**config.mk**
```make
export PLATFORM = ihp-sg13g2
export DESIGN_NAME = instruction_fetch
export DESIGN_NICKNAME = d
export VERILOG_FILES = /design/src/rtl/instruction_fetch.sv
export SDC_FILE = /design/constraint.sdc
export NUM_CORES = 1
export LEC_CHECK = 0
export BUFFER_PORTS_ARGS = -buffer_cell sg13g2_buf_4
export CORE_ASPECT_RATIO = 1.25
export CORE_MARGIN = 20
export CORE_UTILIZATION = 42
export DETAILED_ROUTE_END_ITERATION = 7
export PLACE_DENSITY = 0.88
export SYNTH_ARGS = -nofsm -noshare
export SYNTH_HDL_FRONTEND = slang
export SYNTH_SLANG_ARGS = --single-unit
```
**constraint.sdc**
```tcl
create_clock -name clock -period 1.96 [get_ports clock]
set_clock_uncertainty 0.2 [all_clocks]
set_input_delay 0.392 -clock clock [delete_from_list [all_inputs] [get_ports clock]]
set_output_delay 0.392 -clock clock [all_outputs]
set_load 0.005 [all_outputs]
```
**src/rtl/instruction_fetch.sv**
```systemverilog
// IF stage of the five-stage MIPS pipeline: PC, instruction-memory address and the IF/ID register.
// Optional FETCH_STATS_EN adds fetch_count/stall_count outputs.
module instruction_fetch #(
  parameter int          INSTR_MEM_SIZE = 64,
  parameter int          ADDR_BITS      = 6,
  parameter logic [31:0] RESET_PC       = 32'h0
) (
  input  logic                 clock,
  input  logic                 reset,
  input  logic                 stall,
  input  logic                 branch_taken,
  input  logic [31:0]          branch_target,
  output logic [ADDR_BITS-1:0] imem_addr,
  input  logic [31:0]          imem_data,
  output logic [31:0]          pc,
  output logic [31:0]          if_id_instr,
  output logic [31:0]          if_id_pc_plus_4,
  output logic                 if_id_valid,
  output logic                 halted,
  output logic [1:0]           fsm_state
`ifdef FETCH_STATS_EN
  ,
  output logic [31:0]          fetch_count,
  output logic [31:0]          stall_count
`endif
);

  localparam logic [1:0] ST_BOOT = 2'd0;
  localparam logic [1:0] ST_RUN  = 2'd1;
  localparam logic [1:0] ST_HALT = 2'd2;

  localparam logic [31:0] PC_LIMIT = 32'(INSTR_MEM_SIZE) << 2;

  logic [1:0]  state_q, state_d;
  logic [31:0] pc_q, pc_d;
  logic [31:0] instr_q, instr_d;
  logic [31:0] pp4_q, pp4_d;
  logic        valid_q, valid_d;
  logic        halted_q, halted_d;
  logic [31:0] pc_plus_4;
  logic        pc_bad;
  logic        load_fetch;
  logic        count_stall;

  assign pc_plus_4 = pc_q + 32'd4;
  assign pc_bad    = (pc_q[1:0] != 2'b00) || (pc_q >= PC_LIMIT);
  assign imem_addr = pc_q[ADDR_BITS+1:2];

  // Priority in RUN: stall freezes everything, then a bad PC halts, then redirect, then fetch.
  always_comb begin
    state_d     = state_q;
    pc_d        = pc_q;
    instr_d     = instr_q;
    pp4_d       = pp4_q;
    valid_d     = valid_q;
    halted_d    = halted_q;
    load_fetch  = 1'b0;
    count_stall = 1'b0;
    case (state_q)
      ST_BOOT: begin
        state_d = ST_RUN;
      end
      ST_RUN: begin
        if (stall) begin
          count_stall = 1'b1;
        end else if (pc_bad) begin
          state_d  = ST_HALT;
          halted_d = 1'b1;
          instr_d  = 32'h0;
          pp4_d    = 32'h0;
          valid_d  = 1'b0;
        end else if (branch_taken) begin
          pc_d    = branch_target;
          instr_d = 32'h0;
          pp4_d   = 32'h0;
          valid_d = 1'b0;
        end else begin
          pc_d       = pc_plus_4;
          instr_d    = imem_data;
          pp4_d      = pc_plus_4;
          valid_d    = 1'b1;
          load_fetch = 1'b1;
        end
      end
      ST_HALT: begin
        state_d = ST_HALT;
      end
      default: begin
        state_d = ST_HALT;
      end
    endcase
  end

  always_ff @(posedge clock or posedge reset) begin
    if (reset) begin
      state_q  <= ST_BOOT;
      pc_q     <= RESET_PC;
      instr_q  <= 32'h0;
      pp4_q    <= 32'h0;
      valid_q  <= 1'b0;
      halted_q <= 1'b0;
    end else begin
      state_q  <= state_d;
      pc_q     <= pc_d;
      instr_q  <= instr_d;
      pp4_q    <= pp4_d;
      valid_q  <= valid_d;
      halted_q <= halted_d;
    end
  end

  assign pc              = pc_q;
  assign if_id_instr     = instr_q;
  assign if_id_pc_plus_4 = pp4_q;
  assign if_id_valid     = valid_q;
  assign halted          = halted_q;
  assign fsm_state       = state_q;

`ifdef FETCH_STATS_EN
  logic [31:0] fetch_cnt_q, fetch_cnt_d;
  logic [31:0] stall_cnt_q, stall_cnt_d;

  assign fetch_cnt_d = load_fetch  ? fetch_cnt_q + 32'd1 : fetch_cnt_q;
  assign stall_cnt_d = count_stall ? stall_cnt_q + 32'd1 : stall_cnt_q;

  always_ff @(posedge clock or posedge reset) begin
    if (reset) begin
      fetch_cnt_q <= 32'h0;
      stall_cnt_q <= 32'h0;
    end else begin
      fetch_cnt_q <= fetch_cnt_d;
      stall_cnt_q <= stall_cnt_d;
    end
  end

  assign fetch_count = fetch_cnt_q;
  assign stall_count = stall_cnt_q;
`else
  logic unused_stats;
  assign unused_stats = load_fetch ^ count_stall;
`endif

endmodule

```
# Word-level counts from Yosys, hierarchy flattened
# Cells that the tools add are included.
classes:
  eq_ne: 3
  bitwise_logic: 2
  addsub: 1
  muxes: 10
  n_lt_le_gt_ge: 1
  reduce_logical: 7
op_table:
  columns: ["op", "count"]
  rows:
  - ["two-way mux 32 bit", 5]
  - ["adder 32 x 3 -> 32 bit, second input constant", 1]
  - ["greater-or-equal comparator 32 x 9 -> 1 bit, second input constant", 1]
  - ["AND reduction 3 bit", 2]
  - ["two-way mux 2 bit", 2]
  - ["inequality test 2 bit, second input constant", 2]
  - ["case mux 2 bit (2 select lines)", 1]
  - ["AND reduction 2 bit", 2]
  - ["== test 2 x 1 -> 1 bit, second input constant", 1]
  - ["logical NOT 2 bit", 1]
  - ["two-way mux 1 bit", 2]
  - ["NOT 1 bit", 2]
  - ["nonzero test 2 bit", 1]
  - ["logical OR 1 bit", 1]
word_totals:
  output_inout_bits: 106
  regBits: 100
  input_bits: 68
  elab_cells: 30

# Logic depth before layout (Yosys ltp)
# Gate-level depths: netlist of the first run.
depth:
  ltp_word: 5
  mapped_depth: 7
  ltp_nobuf: 4

# Least setup slack after synthesis of the first run
# OpenSTA, ideal clock, no wires.
synth_timing:
  path_type: "in2reg"
  startpoint: "input stall"
  endpoint: "register pc_q[10], in the netlist pc[10]"
  arrival_time_ps: 1111
  slack_ps: 533
  n_path_buf: 3
  cell_stages: 7
  setup_time_ps: 116
  required_ps: 1644
  cell_sequence: "nor2b_2 -> and3_1 -> buf_8 -> and4_1 -> buf_8 -> buf_16 -> a21o_1"
synth_between:
  elab_chain_len: 2
synth_rtl:
  columns: ["item", "line", "source"]
  rows:
  - ["start: declaration", "10", "input logic stall,"]
  - ["NOT 1 bit (no source line)", null, null]
  - ["AND reduction 3 bit (no source line)", null, null]
  - ["end signal: assignment", "104", "pc_q <= pc_d;"]
  - ["end: declaration", "35", "logic [31:0] pc_q, pc_d;"]
# No other way between the ends.
# A chain may end at the register's enable or synchronous reset.

# Worst setup path in the final report of the first run
layout_timing:
  startpoint: "register pc_q[14], in the netlist pc[14]"
  endpoint: "register instr_q[14], in the netlist if_id_instr[14]"
layout_between:
  elab_chain_len: 3
layout_rtl:
  columns: ["item", "line", "source"]
  rows:
  - ["greater-or-equal comparator 32 x 9 -> 1 bit", "46", "assign pc_bad = (pc_q[1:0] != 2'b00) || (pc_q >= PC_LIMIT);"]
  - ["logical OR 1 bit", "46", null]
  - ["two-way mux 32 bit", "66", "end else if (pc_bad) begin"]
  - ["end signal: assignment", "105", "instr_q <= instr_d;"]
  - ["end: declaration", "36", "logic [31:0] instr_q, instr_d;"]
# No other way between the ends.

==> results.py, run 1 <==
metrics = {
    "place": {
        "portBuffers": 148,
        "dp_cells": 508,
        "place_area_um2": 8320,
        "gp_congestion": 0.599,
        "place_ws_ns": 0.250,
        "hpwl_mm": 12.3,
    },
    "synthesis": {
        "yosys.area.top_type_share_pct": 58.3,
        "synthTopCellsByArea": "dfrbpq_1 (58%), nand2_1 (9.9%), o21ai_1 (7.1%)",
        "ys_seq_elements": 75,
        "synthCells": 350,
        "yosysSeqAreaShare_pct": 58.3,
        "synthesis.area_um2": 6300,
        "postSynthAreaPerCell_um2": 18.0,
        "yosysTopAreaCell": "dfrbpq_1",
        "synth.distinct_cells": 26,
        "synth-warning-count": 1,
    },
    "clock_network": {
        "holdBufCountCts": 0,
        "ctsHtreeMaxLevel": 4,
        "cts.sinks": 75,
        "clkLatencyLatePin_ns": 0.33,
        "clk_path_buf_depth": 2,
        "post_cts_resized": 0,
        "cts_setup_buffers": 0,
        "clk_pin_slew_ns": 0.03,
        "numCtsBuffers": 17,
        "cts_tree": "done",
        "root_buffer": "buf_4",
    },
    "cells_and_area": {
        "layout.filler_cells": 718,
        "fin_area_um2": 8740,
        "nNetsFinal": 595,
        "fin_cells": 530,
        "drive_above_1_share_pct": 32.5,
        "area.sequential_um2": 3670,
        "multi_input_area_um2": 1950,
        "syn_to_final_growth_pct": 38.6,
        "antenna_cells": 0,
    },
    "floorplanning": {
        "core_area_um2": 14400,
        "fp-row-count": 35,
        "n_tap_cell": 0,
        "start_util_pct": 43.7,
        "die-area_um2": 26500,
        "fp.dieH_um": 177,
        "die_x_um": 150,
        "pin_count": 174,
    },
    "global_routing": {
        "grt_max_degree": 17,
        "antenna_found_initial": 0,
        "grt_pass1_vias": 3113,
        "grtUsageTotal_pct": 7.56,
        "overflow": 0,
        "grt_pass1_wl_mm": 22.0,
    },
    "setup_path": {
        "critPathLaunch": "pc[14]",
        "required_ns": 1.96,
        "reg2reg_from": "pc[14]",
        "rr_endpoint": "if_id_instr[14]",
        "reg2reg_depth": 6,
        "end_kind": "flip-flop",
        "worstPathArrival_ns": 1.63,
        "critPathKind": "flip-flop to flip-flop",
        "crit_fanout": 8,
        "reg2reg_slack_ns": 0.33,
        "cp-start-kind": "flip-flop",
    },
    "timing": {
        "rsz0062_at_grt": "no",
        "fmax_mhz": 612,
        "min_period_ns": 1.63,
        "max-slew-margin-rel_pct": 89.9,
        "tightestPinTransition_ns": 0.254,
        "finalCritPeriodShare_pct": 83.4,
        "post-route-worst-setup-slack_ns": 0.325,
        "hold_viol_final": 0,
        "fin_tns_setup_ns": 0,
        "setup_viol": 0,
        "drv_slew": 0,
        "drv_fanout": 1,
    },
    "detailed_routing": {
        "drc": 0,
        "drtPass1Iterations": 4,
        "vias": 2916,
        "routed_wl_mm": 14.6,
        "drt_iter0_drc": 114,
        "avgRoutedWirePerCell_um": 27.5,
        "via_per_inst": 5.50,
        "antenna_left": 0,
    },
    "min_path": {
        "holdPathStages": 3,
        "min_to": "if_id_instr[31]",
        "min_from": "imem_data[31]",
        "min_path_type": "input port to flip-flop",
    },
    "power": {
        "irDropWorstVdd_mv": 4.05,
        "powerDensity_nw_per_um2": 403,
        "p_leak_uw": 0.431,
    },
    "run_status": {
        "failed_checks": "max-fanout violations",
        "status": "finished with violations",
    },
    "run": {
        "drv_cap": 0,
    },
}
-- worst max path at each step --
stage          slack [ns]         endpoint  cells past startpoint
3_5_place_dp         0.25            pc[0]                      6
4_1_cts              0.29  if_id_instr[16]                      6
5_1_grt              0.16  if_id_instr[14]                      6
3_3_place_gp         0.32           pc[31]                      6
2_1_floorplan        0.51     fsm_state[0]                      1
6_report             0.33  if_id_instr[14]                      6
-- through the flow --
| stage | hold WS [ns] | util [%] | power [µW] |
|---|---|---|---|
| 2_1_floorplan | 0.0588 | - | 2330 |
| 3_3_place_gp | 0.0671 | 57.7 | 2520 |
| 3_5_place_dp | 0.0752 | 57.7 | 2530 |
| 4_1_cts | 0.0164 | 60.6 | 3550 |
| 5_1_grt | 0.0132 | 60.6 | 3630 |
| 6_report | 0.0295 | 60.6 | 3520 |
-- power breakdown --
part           switching, µW  internal [µW]
combinational            127            187
clock                    394            622
sequential              39.2           2150
-- synth_stat cells --
cell       n
and2_1     2
nand2b_1   3
buf_4      2
buf_16     2
nor3_1     1
tielo      1
a21o_1    28
nor2_1     1
and4_1     3
dfrbpq_1  75
inv_1     10
o21ai_1   49
nand3_1    2
nand4_1    8
nor4_2     1
a22oi_1    6
a21oi_1    4
nor4_1     6
nand2_1   86
nor2b_2    1
and3_1     4
xnor2_1    3
buf_1     42
or2_1      1
xor2_1     1
buf_8      8
-- area by class of cell --
| class | count | area share (%) |
|---|---|---|
| multi-input combinational | 210 | 22.4 |
| timing repair buffer | 188 | 28.1 |
| sequential | 75 | 42.1 |
| inverter | 10 | 0.644 |
| clock buffer | 17 | 4.49 |
| clock inverter | 5 | 0.312 |
| tie | 25 | 2.08 |
-- state kept, by name (all words and copies together), names as in the netlist --
signal,cells
if_id_pc_plus_4,7
if_id_valid,1
pc,32
if_id_instr,32
fsm_state,2
halted,1
-- per-layer routing --
metal	global-route usage, %	wire, µm
Metal2	18.6	7630
Metal3	12.3	6760
Metal4	0	204
Metal5	0	0
-- cells in the final DEF, fill, tap and decap left out --
master	n
buf_8	16
nor2b_2	1
inv_2	1
xnor2_1	3
and4_1	3
and2_1	2
nand4_1	8
a22oi_1	6
nor2_1	1
nor4_1	6
xor2_1	1
tielo	25
buf_2	3
or2_1	1
o21ai_1	49
nand2b_1	3
nand3_1	2
nand2_1	86
a21oi_1	4
buf_1	36
inv_1	14
dfrbpq_1	75
buf_4	150
nor4_2	1
nor3_1	1
a21o_1	28
and3_1	4
-- cell families after synthesis --
logic type | synth area share [%]
flops | 58.3
compound gates | 14.3
simple gates | 15.8
xor+xnor | 0.921
other cells | 0.115
buf+inv | 10.6
-- critical path, stage by stage (launching register included) --
cell,delay (ns)
dfrbpq_1,0.19
nor4_1,0.22
and4_1,0.23
nand4_1,0.21
buf_2,0.18
buf_1,0.15
o21ai_1,0.12
(Power assumes the default switching activity.)
==> run 2, diff against run 1 <==
CORE_UTILIZATION = 47   (was 42)
PLACE_DENSITY = 0.92   (was 0.88)
clock period = 1.7 ns   (was 1.96 ns; I/O delays follow)
==> results.py, run 2 (same netlist as run 1, synthesis figures left out) <==
metrics = {
    "run_status": {
        "status": "finished with violations",
        "failed_checks": "max-fanout violations",
    },
    "place": {
        "portBuffers": 148,
        "gp_congestion": 0.601,
        "hpwl_mm": 12.9,
    },
    "timing": {
        "finalCritPeriodShare_pct": 93.6,
        "setup_viol": 0,
        "tightestPinTransition_ns": 0.257,
        "fmax_mhz": 629,
        "rsz0062_at_grt": "no",
        "max-slew-margin-rel_pct": 89.7,
        "hold_viol_final": 0,
        "fin_tns_setup_ns": 0,
        "drv_slew": 0,
        "drv_fanout": 1,
        "min_period_ns": 1.59,
    },
    "clock_network": {
        "clkLatencyLatePin_ns": 0.33,
        "root_buffer": "buf_4",
        "numCtsBuffers": 17,
        "ctsHtreeMaxLevel": 4,
        "cts_tree": "done",
        "clk_path_buf_depth": 2,
        "clk_pin_slew_ns": 0.03,
        "cts.sinks": 75,
    },
    "detailed_routing": {
        "drtPass1Iterations": 4,
        "drt_iter0_drc": 224,
        "avgRoutedWirePerCell_um": 31.2,
        "routed_wl_mm": 18.4,
        "antenna_left": 0,
        "via_per_inst": 5.80,
        "drc": 0,
        "vias": 3415,
    },
    "global_routing": {
        "overflow": 0,
        "grt_use_metal2_pct": 26.7,
        "antenna_found_initial": 0,
        "grt_pass1_vias": 3401,
        "use_metal4_pct": 0.679,
        "grt_use_metal3_pct": 14.6,
        "grt_pass1_wl_mm": 26.3,
        "grtUsageTotal_pct": 10.2,
        "busiest_layer": "Metal2",
        "grt_max_degree": 17,
    },
    "setup_path": {
        "slowest_stage": "dfrbpq_1",
        "max_stage_delay_ns": 0.22,
        "crit_fanout": 8,
        "required_ns": 1.68,
        "critPathKind": "flip-flop to flip-flop",
        "worstPathArrival_ns": 1.57,
        "path_cells": "nor4_1, and4_1, nand4_1, buf_1, buf_2, o21ai_1",
        "end_kind": "flip-flop",
        "cp-start-kind": "flip-flop",
        "cp.buffers_inverters": 2,
        "critical-path-top-delay-family": "simple AND/OR/NAND/NOR gates",
    },
    "cells_and_area": {
        "mostFrequentLayoutCell": "buf_4",
        "syn_to_final_growth_pct": 53.8,
        "antenna_cells": 0,
        "most-common-layout-cells": "buf_4 (150), nand2_1 (86), dfrbpq_1 (75)",
        "nNetsFinal": 654,
        "drive_above_1_share_pct": 29.7,
        "post-route-util_pct": 75.3,
    },
    "power": {
        "irDropWorstVdd_mv": 8.27,
        "p_leak_uw": 0.304,
        "powerDensity_nw_per_um2": 432,
    },
    "floorplanning": {
        "n_tap_cell": 0,
        "pin_count": 174,
        "fp.dieH_um": 169,
        "die_x_um": 144,
        "fp-row-count": 33,
        "start_util_pct": 49.0,
        "core_area_um2": 12900,
        "die-area_um2": 24300,
    },
    "run": {
        "drv_cap": 0,
    },
    "min_path": {
        "min_path_type": "input port to flip-flop",
    },
}
## run 2: cell types whose count changed in the layout (fill, tap and decap cells not counted), sizes merged
| cell | before | now |
|---|---|---|
| dlygate4sd3 | 0 | 56 |
| buf | 205 | 208 |
## run 2: layout make-up
cell class	count	area (µm²)
tie cells	25	181
flip-flops and latches	75	3670
repair buffers	247	3410
multi-input cells	210	1950
clock inverters	5	27.2
fillers	494	3180
clock buffers	17	392
inverters	10	56.2
## run 2: timing repair
item                                    in CTS  in global routing
endpoints found under the setup margin       0                 10
hold buffers                                53                  3
setup buffers                                0                  0
resized for setup                            0                  2
hold endpoints to repair                    53                  3
## run 2: final timing paths
path	cells after the start	endpoint	slack (ns)	startpoint
worst max-delay path	6	if_id_instr[14]	0.11	pc[8]
worst min-delay path	3	if_id_instr[30]	0.02	imem_data[30]
worst max register to register	6	if_id_instr[14]	0.11	pc[8]
worst min register to register	2	if_id_pc_plus_4[5]	0.09	if_id_pc_plus_4[5]
max in group asynchronous	4	if_id_instr[17]	0.79	reset
min in group asynchronous	2	if_id_pc_plus_4[8]	0.06	reset
## run 2: layer usage
layer   vias to the layer above  wire length (µm)
Metal3                      132              7750
Metal5                        -                 0
Metal2                     1617              9740
Metal1                     1666                 -
Metal4                        0               886
## run 2: power breakdown
group          internal (µW)  switching (µW)  total (µW)
registers               2480            49.8        2530
logic                    287             175         462
clock network            717             477        1190
## run 2: stage by stage
| step | setup WS, ns | cells | hold WS [ns] | instance area, µm² | power (µW) |
|---|---|---|---|---|---|
| final | 0.109 | 589 | 0.0200 | 9690 | 4190 |
| after global routing | 0.00225 | 589 | 0.00142 | 9690 | 4300 |
| after detailed placement | 0.0991 | 511 | 0.0792 | 8360 | 2920 |
| after floorplan | 0.300 | 374 | 0.0588 | 6480 | 2680 |
| after global placement | 0.148 | 511 | 0.0741 | 8360 | 2910 |
| after CTS | 0.117 | 586 | 0.000220 | 9640 | 4170 |
## run 2: worst reg2reg max path, stage delays in order (launching register included)
cell and delay, ns:
dfrbpq_1 0.22, nor4_1 0.17, and4_1 0.22, nand4_1 0.14, buf_1 0.16, buf_2 0.16, o21ai_1 0.16
==> run 3, diff against run 2 <==
BUFFER_PORTS_ARGS = -buffer_cell sg13g2_buf_2   (was -buffer_cell sg13g2_buf_4)
CORE_ASPECT_RATIO = 0.75   (was 1.25)
==> results.py, run 3 (same netlist as run 1, synthesis figures left out) <==
metrics = {
    "clock_network": {
        "clk_pin_slew_ns": 0.03,
        "root_buffer": "buf_4",
        "clk_path_buf_depth": 2,
        "post_cts_resized": 0,
        "clkLatencyLatePin_ns": 0.33,
        "cts_tree": "done",
        "ctsHtreeMaxLevel": 4,
        "numCtsBuffers": 17,
        "cts.sinks": 75,
    },
    "global_routing": {
        "grt_use_metal3_pct": 13.4,
        "overflow": 0,
        "busiest_layer": "Metal2",
        "grt_pass1_vias": 3423,
        "grt_pass1_wl_mm": 25.4,
        "use_metal4_pct": 0.473,
        "antenna_found_initial": 0,
        "grt_use_metal2_pct": 25.2,
        "grt_max_degree": 17,
        "grtUsageTotal_pct": 9.37,
    },
    "setup_path": {
        "worstPathArrival_ns": 1.61,
        "max_stage_delay_ns": 0.26,
        "crit_top_cell": "and4_1",
        "cp-start-kind": "flip-flop",
        "path_cells": "nor4_1, and4_1, and4_1, buf_1, a21o_1",
        "crit_fanout": 8,
        "required_ns": 1.70,
        "critPathKind": "flip-flop to flip-flop",
        "cp.buffers_inverters": 1,
        "critical-path-top-delay-family": "simple AND/OR/NAND/NOR gates",
        "end_kind": "flip-flop",
        "slowest_stage": "and4_1",
    },
    "timing": {
        "tightestPinTransition_ns": 0.226,
        "finalCritPeriodShare_pct": 94.3,
        "hold_viol_final": 0,
        "rsz0062_at_grt": "no",
        "fin_tns_setup_ns": 0,
        "fmax_mhz": 624,
        "drv_fanout": 1,
        "fin_hold_ws_ns": 0.0110,
        "min_period_ns": 1.60,
        "setup_viol": 0,
        "max-slew-margin-rel_pct": 91.0,
        "drv_slew": 0,
    },
    "cells_and_area": {
        "most-common-layout-cells": "buf_2 (159), nand2_1 (86), dfrbpq_1 (75)",
        "syn_to_final_growth_pct": 41.6,
        "mostFrequentLayoutCell": "buf_2",
        "nNetsFinal": 655,
        "drive_above_1_share_pct": 31.4,
        "antenna_cells": 0,
        "layout.filler_cells": 566,
    },
    "power": {
        "p_int_uw": 3410,
        "p_leak_uw": 0.306,
        "p_comb_share_pct": 9.4,
        "irDropWorstVdd_mv": 7.60,
        "power_frac_seq_pct": 61.5,
        "total_power_uw": 4110,
        "powerDensity_nw_per_um2": 460,
        "pwr-share-clk_pct": 29.1,
        "switching_share_pct": 16.9,
        "power.switching_uw": 694,
    },
    "run": {
        "drv_cap": 0,
    },
    "run_status": {
        "status": "finished with violations",
        "failed_checks": "max-fanout violations",
    },
    "floorplanning": {
        "n_tap_cell": 0,
        "die-area_um2": 24400,
        "fp-row-count": 25,
        "pin_count": 174,
        "fp.dieH_um": 140,
        "core_area_um2": 12600,
        "die_x_um": 174,
        "start_util_pct": 50.0,
    },
    "detailed_routing": {
        "drtPass1Iterations": 4,
        "via_per_inst": 5.66,
        "vias": 3340,
        "drt_iter0_drc": 289,
        "drc": 0,
        "routed_wl_mm": 17.7,
        "antenna_left": 0,
        "avgRoutedWirePerCell_um": 30.0,
    },
    "min_path": {
        "min_path_type": "input port to flip-flop",
    },
    "place": {
        "gp_congestion": 0.585,
        "hpwl_mm": 12.9,
        "portBuffers": 148,
    },
}
## run 3: cell types whose count changed in the layout (fill, tap and decap cells not counted), sizes merged
cell | previous run | this run
buf | 208 | 211
dlygate4sd3 | 56 | 54
## run 3: layout make-up
| class | count | area (µm²) | share of cell area, % |
|---|---|---|---|
| Sequential cell | 75 | 3670 | 41.2 |
| Timing Repair Buffer | 248 | 2640 | 29.6 |
| Multi-Input combinational cell | 210 | 1950 | 21.9 |
| Clock buffer | 17 | 392 | 4.39 |
| Tie cell | 25 | 181 | 2.03 |
| Inverter | 10 | 56.2 | 0.630 |
| Clock inverter | 5 | 27.2 | 0.305 |
## run 3: per-layer routing
layer,up-vias,routed length [µm]
Metal3,103,7130
Metal1,1653,-
Metal2,1584,9890
Metal4,0,664
Metal5,-,0
## run 3: stage by stage
| step | worst slack [ns] | cells | cell area [µm²] | util [%] |
|---|---|---|---|---|
| 5_1_grt | 0.0206 | 590 | 8930 | 70.8 |
| 2_1_floorplan | 0.300 | 374 | 6480 | - |
| 3_5_place_dp | 0.137 | 514 | 7620 | 60.5 |
| 6_report | 0.0963 | 590 | 8930 | 70.8 |
| 4_1_cts | 0.124 | 585 | 8840 | 70.1 |
| 3_3_place_gp | 0.140 | 514 | 7620 | 60.5 |
## run 3: path summary, 6_finish.rpt
kind                                        start         endpoint  slack, ns  cells past startpoint
worst max-delay path                        pc[8]           pc[13]        0.1                      5
worst min-delay path            branch_target[18]           pc[18]       0.01                      2
worst max register to register              pc[8]           pc[13]        0.1                      5
worst min register to register       fsm_state[1]     fsm_state[0]       0.08                      1
max in group asynchronous                   reset            pc[1]       0.81                      4
min in group asynchronous                   reset  if_id_instr[26]       0.08                      2
## run 3: worst reg2reg max path, delay by kind of cell, from the launching register on
| family | cells | stage delay, ns |
|---|---|---|
| AO/OA/AOI/OAI | 1 | 0.17 |
| buffers and inverters | 1 | 0.20 |
| flip-flops | 1 | 0.23 |
| AND/OR/NAND/NOR | 3 | 0.69 |
## run 3: power by group through the flow
stage | Sequential [µW] | Clock, µW | Combinational, µW
after global routing | 2530 | 1260 | 417
final | 2530 | 1190 | 387
after global placement | 2540 | 0 | 287
after detailed placement | 2550 | 0 | 300
after floorplan | 2540 | 0 | 143
after CTS | 2530 | 1200 | 369
## run 3: repair_timing
item,4_1_cts,5_1_grt
setup buffers,0,0
endpoints found under the hold margin,49,5
hold buffers,49,5
